[src/rtl/arm_pkg.sv]
// Shared ARM execute-stage definitions: condition-code encoding and NZCV flag bit positions.
package arm_pkg;

    typedef enum logic [3:0] {
        EQ = 4'h0, NE = 4'h1, CS = 4'h2, CC = 4'h3,
        MI = 4'h4, PL = 4'h5, VS = 4'h6, VC = 4'h7,
        HI = 4'h8, LS = 4'h9, GE = 4'hA, LT = 4'hB,
        GT = 4'hC, LE = 4'hD, AL = 4'hE, NV = 4'hF
    } cond_e;

    // Bit positions within {N,Z,C,V}, matching the ALUFlags ordering
    localparam int FLAG_N = 3;
    localparam int FLAG_Z = 2;
    localparam int FLAG_C = 1;
    localparam int FLAG_V = 0;

endpackage

[src/rtl/cond_unit_if.sv]
// Decoder/ALU <-> conditional-execution unit bundle; master drives the instruction, slave is cond_unit.
interface cond_unit_if;
    logic       in_valid;
    logic [3:0] Cond;
    logic [1:0] FlagW;
    logic       RegW;
    logic       MemW;
    logic       PCS;
    logic       NoWrite;
    logic [3:0] ALUFlags;
    logic       CarryIn;
    logic [3:0] Flags;
    logic       CondEx;
    logic       RegWrite;
    logic       MemWrite;
    logic       PCSrc;
    logic       out_valid;

    modport master (
        output in_valid, Cond, FlagW, RegW, MemW, PCS, NoWrite, ALUFlags,
        input  CarryIn, Flags, CondEx, RegWrite, MemWrite, PCSrc, out_valid
    );

    modport slave (
        input  in_valid, Cond, FlagW, RegW, MemW, PCS, NoWrite, ALUFlags,
        output CarryIn, Flags, CondEx, RegWrite, MemWrite, PCSrc, out_valid
    );
endinterface

[src/rtl/cond_check.sv]
// Purely combinational ARM condition-field evaluator against the current NZCV flags.
module cond_check
    import arm_pkg::*;
(
    input  logic [3:0] cond,
    input  logic [3:0] flags,
    output logic       cond_ex
);

    logic n, z, c, v;

    assign n = flags[FLAG_N];
    assign z = flags[FLAG_Z];
    assign c = flags[FLAG_C];
    assign v = flags[FLAG_V];

    always_comb begin
        cond_ex = 1'b0;
        case (cond_e'(cond))
            EQ: cond_ex = z;
            NE: cond_ex = ~z;
            CS: cond_ex = c;
            CC: cond_ex = ~c;
            MI: cond_ex = n;
            PL: cond_ex = ~n;
            VS: cond_ex = v;
            VC: cond_ex = ~v;
            HI: cond_ex = c & ~z;
            LS: cond_ex = ~c | z;
            GE: cond_ex = (n == v);
            LT: cond_ex = (n != v);
            GT: cond_ex = ~z & (n == v);
            LE: cond_ex = z | (n != v);
            AL: cond_ex = 1'b1;
            NV: cond_ex = 1'b0;
            default: cond_ex = 1'b0;
        endcase
    end

endmodule

[src/rtl/cond_unit.sv]
// Execute-stage flag register and write-enable gating. Optional perf counters
// (exec_cnt/skip_cnt) are built when COND_PERF_CNT_EN is defined.
module cond_unit
    import arm_pkg::*;
#(
    parameter bit         OUT_REG   = 1'b1,
    parameter logic [3:0] FLAGS_RST = 4'b0000
) (
    input  logic        clk,
    input  logic        reset,
    cond_unit_if.slave  bus
`ifdef COND_PERF_CNT_EN
    ,
    output logic [31:0] exec_cnt,
    output logic [31:0] skip_cnt
`endif
);

    logic [3:0] flags_q;
    logic       cond_pass;
    logic       cond_ex;
    logic       reg_write_d;
    logic       mem_write_d;
    logic       pc_src_d;

    cond_check u_cond_check (
        .cond    (bus.Cond),
        .flags   (flags_q),
        .cond_ex (cond_pass)
    );

    assign cond_ex     = bus.in_valid & cond_pass;
    assign reg_write_d = cond_ex & bus.RegW & ~bus.NoWrite;
    assign mem_write_d = cond_ex & bus.MemW;
    assign pc_src_d    = cond_ex & bus.PCS;

    assign bus.CondEx  = cond_ex;
    assign bus.Flags   = flags_q;
    assign bus.CarryIn = flags_q[FLAG_C];

    // N/Z and C/V update independently; a failed condition leaves both pairs untouched
    always_ff @(posedge clk) begin
        if (reset) begin
            flags_q <= FLAGS_RST;
        end else if (cond_ex) begin
            if (bus.FlagW[1]) flags_q[FLAG_N:FLAG_Z] <= bus.ALUFlags[FLAG_N:FLAG_Z];
            if (bus.FlagW[0]) flags_q[FLAG_C:FLAG_V] <= bus.ALUFlags[FLAG_C:FLAG_V];
        end
    end

    generate
        if (OUT_REG) begin : g_out_reg
            logic reg_write_q, mem_write_q, pc_src_q, out_valid_q;

            always_ff @(posedge clk) begin
                if (reset) begin
                    reg_write_q <= 1'b0;
                    mem_write_q <= 1'b0;
                    pc_src_q    <= 1'b0;
                    out_valid_q <= 1'b0;
                end else begin
                    reg_write_q <= reg_write_d;
                    mem_write_q <= mem_write_d;
                    pc_src_q    <= pc_src_d;
                    out_valid_q <= bus.in_valid;
                end
            end

            assign bus.RegWrite  = reg_write_q;
            assign bus.MemWrite  = mem_write_q;
            assign bus.PCSrc     = pc_src_q;
            assign bus.out_valid = out_valid_q;
        end else begin : g_out_comb
            assign bus.RegWrite  = reg_write_d;
            assign bus.MemWrite  = mem_write_d;
            assign bus.PCSrc     = pc_src_d;
            assign bus.out_valid = bus.in_valid;
        end
    endgenerate

`ifdef COND_PERF_CNT_EN
    // Free-running counters that wrap naturally at 2^32
    always_ff @(posedge clk) begin
        if (reset) begin
            exec_cnt <= 32'd0;
            skip_cnt <= 32'd0;
        end else if (bus.in_valid) begin
            if (cond_pass) exec_cnt <= exec_cnt + 32'd1;
            else           skip_cnt <= skip_cnt + 32'd1;
        end
    end
`endif

endmodule

[src/flat_wrapper.sv]
// flat-port wrapper written by rule: the top's interface ports become plain ports
module cond_unit_flat import arm_pkg::*;
#(
    parameter bit         OUT_REG   = 1'b1,
    parameter logic [3:0] FLAGS_RST = 4'b0000
)
  (clk, reset, bus_in_valid, bus_Cond, bus_FlagW, bus_RegW, bus_MemW, bus_PCS, bus_NoWrite, bus_ALUFlags, bus_CarryIn, bus_Flags, bus_CondEx, bus_RegWrite, bus_MemWrite, bus_PCSrc, bus_out_valid);
  cond_unit_if bus_i ();
  input  logic clk;
  input  logic reset;
  input wire logic [$bits(bus_i.in_valid)-1:0] bus_in_valid;
  input wire logic [$bits(bus_i.Cond)-1:0] bus_Cond;
  input wire logic [$bits(bus_i.FlagW)-1:0] bus_FlagW;
  input wire logic [$bits(bus_i.RegW)-1:0] bus_RegW;
  input wire logic [$bits(bus_i.MemW)-1:0] bus_MemW;
  input wire logic [$bits(bus_i.PCS)-1:0] bus_PCS;
  input wire logic [$bits(bus_i.NoWrite)-1:0] bus_NoWrite;
  input wire logic [$bits(bus_i.ALUFlags)-1:0] bus_ALUFlags;
  output wire logic [$bits(bus_i.CarryIn)-1:0] bus_CarryIn;
  output wire logic [$bits(bus_i.Flags)-1:0] bus_Flags;
  output wire logic [$bits(bus_i.CondEx)-1:0] bus_CondEx;
  output wire logic [$bits(bus_i.RegWrite)-1:0] bus_RegWrite;
  output wire logic [$bits(bus_i.MemWrite)-1:0] bus_MemWrite;
  output wire logic [$bits(bus_i.PCSrc)-1:0] bus_PCSrc;
  output wire logic [$bits(bus_i.out_valid)-1:0] bus_out_valid;
  assign bus_i.in_valid = bus_in_valid;
  assign bus_i.Cond = bus_Cond;
  assign bus_i.FlagW = bus_FlagW;
  assign bus_i.RegW = bus_RegW;
  assign bus_i.MemW = bus_MemW;
  assign bus_i.PCS = bus_PCS;
  assign bus_i.NoWrite = bus_NoWrite;
  assign bus_i.ALUFlags = bus_ALUFlags;
  assign bus_CarryIn = bus_i.CarryIn;
  assign bus_Flags = bus_i.Flags;
  assign bus_CondEx = bus_i.CondEx;
  assign bus_RegWrite = bus_i.RegWrite;
  assign bus_MemWrite = bus_i.MemWrite;
  assign bus_PCSrc = bus_i.PCSrc;
  assign bus_out_valid = bus_i.out_valid;
  cond_unit #(.OUT_REG(OUT_REG), .FLAGS_RST(FLAGS_RST)) u_core (.clk(clk), .reset(reset), .bus(bus_i));
endmodule
[config.mk]
export PLATFORM = ihp-sg13g2
export DESIGN_NAME = cond_unit_flat
export DESIGN_NICKNAME = d
export VERILOG_FILES = /design/src/rtl/arm_pkg.sv /design/src/rtl/cond_unit_if.sv /design/src/rtl/cond_check.sv /design/src/rtl/cond_unit.sv /design/src/flat_wrapper.sv
export SDC_FILE = /design/constraint.sdc
export NUM_CORES = 1
export LEC_CHECK = 0
export CAP_MARGIN = 20
export CORE_AREA = 18 18 81 84
export CTS_BUF_LIST = sg13g2_buf_4 sg13g2_buf_8 sg13g2_buf_16
export DETAILED_ROUTE_END_ITERATION = 7
export DIE_AREA = 0 0 99 102
export DONT_BUFFER_PORTS = 1
export GPL_ROUTABILITY_DRIVEN = 0
export PLACE_DENSITY = 0.37
export SLEW_MARGIN = 0
export SYNTH_ARGS = -nofsm -noshare
export SYNTH_HDL_FRONTEND = slang
export SYNTH_SLANG_ARGS = --single-unit
export TNS_END_PERCENT = 30
[constraint.sdc]
create_clock -name clk -period 1.4 [get_ports clk]
set_clock_uncertainty 0.05 [all_clocks]
set_input_delay 0.14 -clock clk [delete_from_list [all_inputs] [get_ports clk]]
set_output_delay 0.14 -clock clk [all_outputs]
set_load 0.05 [all_outputs]
==> impl_metrics.py, run 1 <==
metrics = {
    "drt": {
        "drt_iter0_markers": 26,
        "wl_per_cell_um": 25.8,
        "drc": 0,
        "wl_metal2_mm": 1.31,
        "wl_mm": 2.22,
        "dr_wl_metal4_um": 0,
        "dr_total_vias": 450,
        "routed_via_density": 5.23,
        "wl_metal3_um": 912,
        "antenna_left": 0,
        "dr.pass1.iters": 4,
    },
    "critical_path": {
        "critPathTopFamily": "compound AO/OA/AOI/OAI gates",
        "path_depth": 7,
        "critPathLaunch": "u_core.bus.Flags[3]$_SDFFE_PP0P_",
        "rr_worst_depth": 7,
        "worst-path-max-fanout": 6,
        "r2r_end": "u_core.bus.Flags[2]$_SDFFE_PP0P_",
        "worstPathCellList": "a21o_1 > and3_1 > a221oi_1 > nand4_1 > o21ai_1 > inv_2 > buf_8",
        "cp.buffers_inverters": 2,
        "criticalPathCategory": "flop to output port",
        "start_kind": "flop",
        "reg2reg_from": "u_core.bus.Flags[3]$_SDFFE_PP0P_",
        "ff2ff_setup_slack_ps": 80,
        "cpPeakStageDelay_ps": 210,
        "critPathCapture": "bus_CondEx",
        "required_ps": 1210,
        "endpoint_kind": "output port",
        "critPathSlowestCell": "dfrbpq_2",
        "worstPathArrival_ps": 1160,
    },
    "floorplan": {
        "die_w_um": 99,
        "taps": 0,
        "rows": 17,
        "core-area_um2": 4010,
        "start_util_pct": 25.1,
        "num_io_pins": 27,
        "die_area_um2": 10100,
        "die-height_um": 102,
    },
    "place": {
        "placedInstanceArea_um2": 1100,
        "io_buffers": 0,
        "dp_hpwl_mm": 1.83,
        "dp.cells": 77,
    },
    "layout": {
        "antenna_cells": 0,
        "stdcell_count": 86,
        "areaGrowthSynthToFinish_pct": 20.0,
        "layout-drive-gt1-share_pct": 14.0,
        "stdcell_area_um2": 1210,
        "n_fill_cell": 293,
        "nets": 105,
        "fin_util_pct": 30.1,
    },
    "clocking": {
        "cts_max_path_buffers": 2,
        "cts_buffers": 3,
        "clk_latency_ps": 160,
        "root_buffer": "buf_4",
        "cts.clk_slew.worst_paths_ps": 40,
        "htree_levels": 1,
        "cts_tree": "done",
        "cts.sinks": 8,
    },
    "timing": {
        "fin_crit_ps": 1350,
        "report.final.slew_viol_count": 0,
        "rsz0062_at_grt": "true",
        "relSlewSlack_pct": 83.3,
        "hold_viol_final": 0,
        "fmax_mhz": 739,
        "holdWs_ps": 9.88,
        "worst_pin_slew_ps": 419,
        "drv_fanout": 0,
        "finalCritPeriodShare_pct": 96.6,
        "finalSetupViolations": 0,
    },
    "run_status": {
        "status": "finished clean",
    },
    "synthesis": {
        "synth_top_cell_by_area": "dfrbpq_1",
        "syn_area_um2": 1010,
        "netlist_instances": 65,
        "synth_warnings": 1,
        "ys_ff_latch": 8,
        "synthTopCellsByArea": "dfrbpq_1, mux2_1, nor2b_1, o21ai_1, inv_1",
        "yosysSeqAreaShare_pct": 38.9,
        "ys_types": 25,
        "syn_area_per_cell_um2": 15.5,
        "synthDominantCellAreaShare_pct": 38.9,
    },
    "global_route": {
        "grt_pass1_wl_mm": 3.33,
        "grt_start_max_net_pins": 10,
        "grt_pass1_vias": 484,
        "track_usage_pct": 3.18,
        "grt_overflow": 0,
        "antenna_found_initial": 0,
    },
    "power": {
        "p_leak_nw": 176,
        "power.density_nw_per_um2": 452,
        "ir_drop_mv": 3.48,
        "finalPower_uw": 546,
    },
    "run": {
        "cap_violations": 0,
    },
    "min_path": {
        "hold_class": "primary input to flop",
    },
}
[metal layers]
layer | track usage [%] | up-vias | part of all wire (%)
Metal1 | - | 264 | -
Metal4 | 0 | 0 | 0
Metal3 | 4.83 | 0 | 41
Metal5 | 0 | - | 0
Metal2 | 8.23 | 186 | 59
[power breakdown]
group / switching, mW / internal [mW]
sequential: 0.0109 / 0.321
combinational: 0.0417 / 0.0425
clock: 0.0516 / 0.0783
total: 0.104 / 0.442
[per-stage QoR]
stage / setup TNS, ps / setup slack, ps
after floorplan: 0 / 17.1
after global placement: 0 / 34.6
after detailed placement: 0 / 48.6
after CTS: 0 / 0.328
after global routing: -153 / -75.0
final: 0 / 46.9
[timing repair]
| action | 4_1_cts | 5_1_grt |
|---|---|---|
| setup buffers | 1 | 3 |
| hold buffers | 2 | 0 |
| endpoints found under the hold margin | 4 | 0 |
| setup endpoints to repair | 1 | 6 |
| gates resized for setup | 1 | 3 |
| pin swaps | 2 | 3 |
[layout by cell type, fill, tap and decap left out]
master         n
xor2_1         1
dlygate4sd3_1  2
a21oi_2        1
dfrbpq_2       2
nor2b_1        9
a22oi_1        1
tiehi          8
buf_4          3
a221oi_1       1
and2_1         3
inv_2          1
and3_1         1
dfrbpq_1       6
or3_1          2
a21o_1         2
nand4_1        2
buf_2          2
nor3_1         3
nor4_1         1
nand2_1        1
buf_1          9
o21ai_1        5
nand2b_1       3
nand3b_1       1
buf_8          1
or3_2          1
mux2_2         1
nor2_1         2
inv_1          5
mux2_1         6
[state kept, by name, summed over array words and instances (netlist names)]
signal / flops
u_core.bus.PCSrc: 1
u_core.bus.Flags: 4
u_core.bus.MemWrite: 1
u_core.bus.RegWrite: 1
u_core.bus.out_valid: 1
[worst min-delay path by stage]
| stage | start | endpoint | cells after the start |
|---|---|---|---|
| after floorplan | bus_NoWrite | u_core.bus.RegWrite$_SDFF_PP0_ | 1 |
| after global placement | reset | u_core.bus.out_valid$_SDFF_PP0_ | 1 |
| after detailed placement | reset | u_core.bus.out_valid$_SDFF_PP0_ | 1 |
| after CTS | bus_MemW | u_core.bus.MemWrite$_SDFF_PP0_ | 2 |
| after global routing | bus_in_valid | u_core.bus.out_valid$_SDFF_PP0_ | 1 |
| final | bus_PCS | u_core.bus.PCSrc$_SDFF_PP0_ | 2 |
[cell usage after synthesis]
| master | n |
|---|---|
| mux2_1 | 6 |
| a22oi_1 | 1 |
| nand3b_1 | 1 |
| nor2b_1 | 9 |
| nor3_1 | 3 |
| or3_1 | 2 |
| tiehi | 1 |
| a221oi_1 | 1 |
| dfrbpq_1 | 8 |
| nand4_1 | 2 |
| xor2_1 | 1 |
| a21o_1 | 2 |
| nand2b_1 | 3 |
| and2_1 | 3 |
| buf_8 | 1 |
| o21ai_1 | 5 |
| mux2_2 | 1 |
| or3_2 | 1 |
| and3_1 | 1 |
| buf_1 | 2 |
| a21oi_2 | 1 |
| nor2_1 | 2 |
| nand2_1 | 1 |
| inv_1 | 6 |
| nor4_1 | 1 |
[layout make-up]
cell class | instances | area [µm²] | area share, %
Clock buffer | 3 | 43.5 | 3.60
Inverter | 6 | 34.5 | 2.85
Multi-Input combinational cell | 47 | 537 | 44.4
Sequential cell | 8 | 396 | 32.7
Tie cell | 8 | 58.1 | 4.80
Timing Repair Buffer | 14 | 140 | 11.6
[cell families after synthesis]
logic type	after synthesis	share of synthesized area, %
buf+inv	9	7.03
mux	7	12.8
flops	8	38.9
other cells	1	0.721
xor+xnor	1	1.44
simple gates	29	28.1
compound gates	10	11.0
Note: power is estimated with default switching activity, not from simulation.
==> run 2, diff against run 1 <==
BUFFER_PORTS_ARGS = -buffer_cell sg13g2_buf_2   (was unset)
CAP_MARGIN = unset   (was 20)
DONT_BUFFER_PORTS = unset   (was 1)
PLACE_DENSITY = 0.47   (was 0.37)
clock period = 1.2 ns   (was 1.4 ns; I/O delays follow)
==> run 2 against run 1 <==
  * The flow now finishes with violations (setup timing)
  * Die area unchanged
  * Core utilization up 7.9 points
  * First-iteration DRC count down 7.7%
  * Combinational power up 79%
  * Via count up 44%
  * Power up 27%
  * Worst hold slack better by 11 ps
  * Count of clock-buffer cells in the layout unchanged
  * Final cell count up 45%
  * Sequential share of layout area down 6.6 points
  * Register-to-register slack worse by 230 ps
  * Critical path type unchanged
==> impl_metrics.py, run 2 (synthesis results as in run 1) <==
metrics = {
    "run_status": {
        "status": "finished, violations left",
        "violations": "setup timing",
    },
    "timing": {
        "rsz0062_at_grt": "true",
        "fmax_mhz": 727,
        "relSlewSlack_pct": 93.2,
        "finalSetupViolations": 8,
        "setup_ws_ps": -176,
        "fin_tns_setup_ps": -1150,
        "report.final.slew_viol_count": 0,
        "fin_crit_ps": 1380,
        "worst_pin_slew_ps": 169,
        "drv_fanout": 0,
        "holdWs_ps": 21.0,
        "finalCritPeriodShare_pct": 115,
        "hold_viol_final": 0,
    },
    "power": {
        "finalPower_uw": 693,
        "power.density_nw_per_um2": 454,
        "p_leak_nw": 160,
        "ir_drop_mv": 3.54,
    },
    "drt": {
        "wl_mm": 2.50,
        "wl_per_cell_um": 20.0,
        "dr.pass1.iters": 4,
        "dr_total_vias": 650,
        "routed_via_density": 5.20,
        "drt_iter0_markers": 24,
        "drc": 0,
        "antenna_left": 0,
    },
    "clocking": {
        "cts.sinks": 8,
        "root_buffer": "buf_4",
        "htree_levels": 1,
        "cts.clk_slew.worst_paths_ps": 40,
        "cts_tree": "done",
        "cts_max_path_buffers": 2,
        "clk_latency_ps": 160,
        "cts_buffers": 3,
    },
    "critical_path": {
        "reg2reg_from": "u_core.bus.Flags[3]$_SDFFE_PP0P_",
        "ff2ff_setup_slack_ps": -150,
        "criticalPathCategory": "flop to output port",
        "critPathCapture": "bus_CondEx",
        "start_kind": "flop",
        "endpoint_kind": "output port",
        "critPathLaunch": "u_core.bus.Flags[3]$_SDFFE_PP0P_",
        "rr_worst_depth": 8,
        "r2r_end": "u_core.bus.Flags[2]$_SDFFE_PP0P_",
        "worst-path-max-fanout": 5,
        "required_ps": 1030,
        "worstPathArrival_ps": 1210,
    },
    "layout": {
        "n_fill_cell": 277,
        "mostFrequentLayoutCell": "buf_2",
        "areaGrowthSynthToFinish_pct": 51.5,
        "final_cell_mix": "buf_2, buf_1, nor2b_1",
        "stdcell_count": 125,
        "regArea_um2": 399,
        "layout-drive-gt1-share_pct": 33.6,
        "antenna_cells": 0,
        "multi_input_area_um2": 537,
        "largest_register_ffs": 4,
        "nets": 143,
        "stdcell_area_um2": 1530,
    },
    "run": {
        "cap_violations": 0,
    },
    "floorplan": {
        "start_util_pct": 25.1,
        "die_w_um": 99,
        "num_io_pins": 27,
        "taps": 0,
        "die_area_um2": 10100,
        "core-area_um2": 4010,
        "rows": 17,
        "die-height_um": 102,
    },
    "global_route": {
        "grt_overflow": 0,
        "grt_start_max_net_pins": 9,
        "track_usage_pct": 3.67,
        "grt_pass1_vias": 703,
        "antenna_found_initial": 0,
        "grt_pass1_wl_mm": 4.06,
    },
    "place": {
        "placedInstanceArea_um2": 1420,
        "dp.cells": 115,
        "dp_hpwl_mm": 1.95,
        "io_buffers": 26,
    },
    "min_path": {
        "hold_class": "primary input to flop",
    },
}
[run 2: cell types whose count changed in the layout (fill, tap and decap cells not counted), sizes merged]
cell | before | now
buf | 15 | 55
dlygate4sd3 | 2 | 0
inv | 6 | 7
[run 2: worst min-delay path by stage]
stage / start / to / slack (ps) / depth (start not counted)
after floorplan: bus_NoWrite / u_core.bus.RegWrite$_SDFF_PP0_ / 130 / 1
after global placement: bus_NoWrite / u_core.bus.RegWrite$_SDFF_PP0_ / 190 / 2
after detailed placement: bus_NoWrite / u_core.bus.RegWrite$_SDFF_PP0_ / 200 / 2
after CTS: bus_NoWrite / u_core.bus.RegWrite$_SDFF_PP0_ / 20 / 2
after global routing: bus_NoWrite / u_core.bus.RegWrite$_SDFF_PP0_ / 20 / 2
final: bus_NoWrite / u_core.bus.RegWrite$_SDFF_PP0_ / 20 / 2
[run 2: what timing repair did]
action	in CTS	in global routing
setup buffers	5	1
hold buffers	0	0
cloned	0	0
resized for setup	2	0
pin swaps	4	2
setup endpoints to repair	8	8
[run 2: area by class of cell]
cell class	count	share of cell area (%)
clock buffer	3	2.85
clock inverter	1	0.357
inverter	6	2.26
multi-input combinational	47	35.2
sequential	8	26.2
tie	8	3.80
timing repair buffer	52	29.4
[run 2: routing by layer]
metal	vias up	wire (µm)	track usage [%]
Metal2	299	1100	8.13
Metal1	341	-	-
Metal5	-	0	0
Metal4	0	28	0
Metal3	10	1370	6.65
[run 2: power breakdown]
part / internal (mW) / total [mW] / switching (mW)
Clock: 0.0941 / 0.163 / 0.0685
Combinational: 0.0738 / 0.151 / 0.0770
Sequential: 0.375 / 0.379 / 0.00430
Total: 0.543 / 0.693 / 0.150
[run 2: through the flow]
step                      utilization (%)  setup slack (ps)
after CTS                            37.9              -171
after global routing                 38.1              -310
after global placement               35.4              -107
after detailed placement             35.4              -102
final                                38.1              -176
after floorplan                         -             -36.2
[run 2: worst max-delay path, cell delays in order, from the launching register on]
cell	delay (ps)
dfrbpq_2	210
a21o_1	120
and3_1	70
a221oi_1	100
nand4_1	150
buf_2	120
o21ai_1	130
inv_2	60
buf_8	90
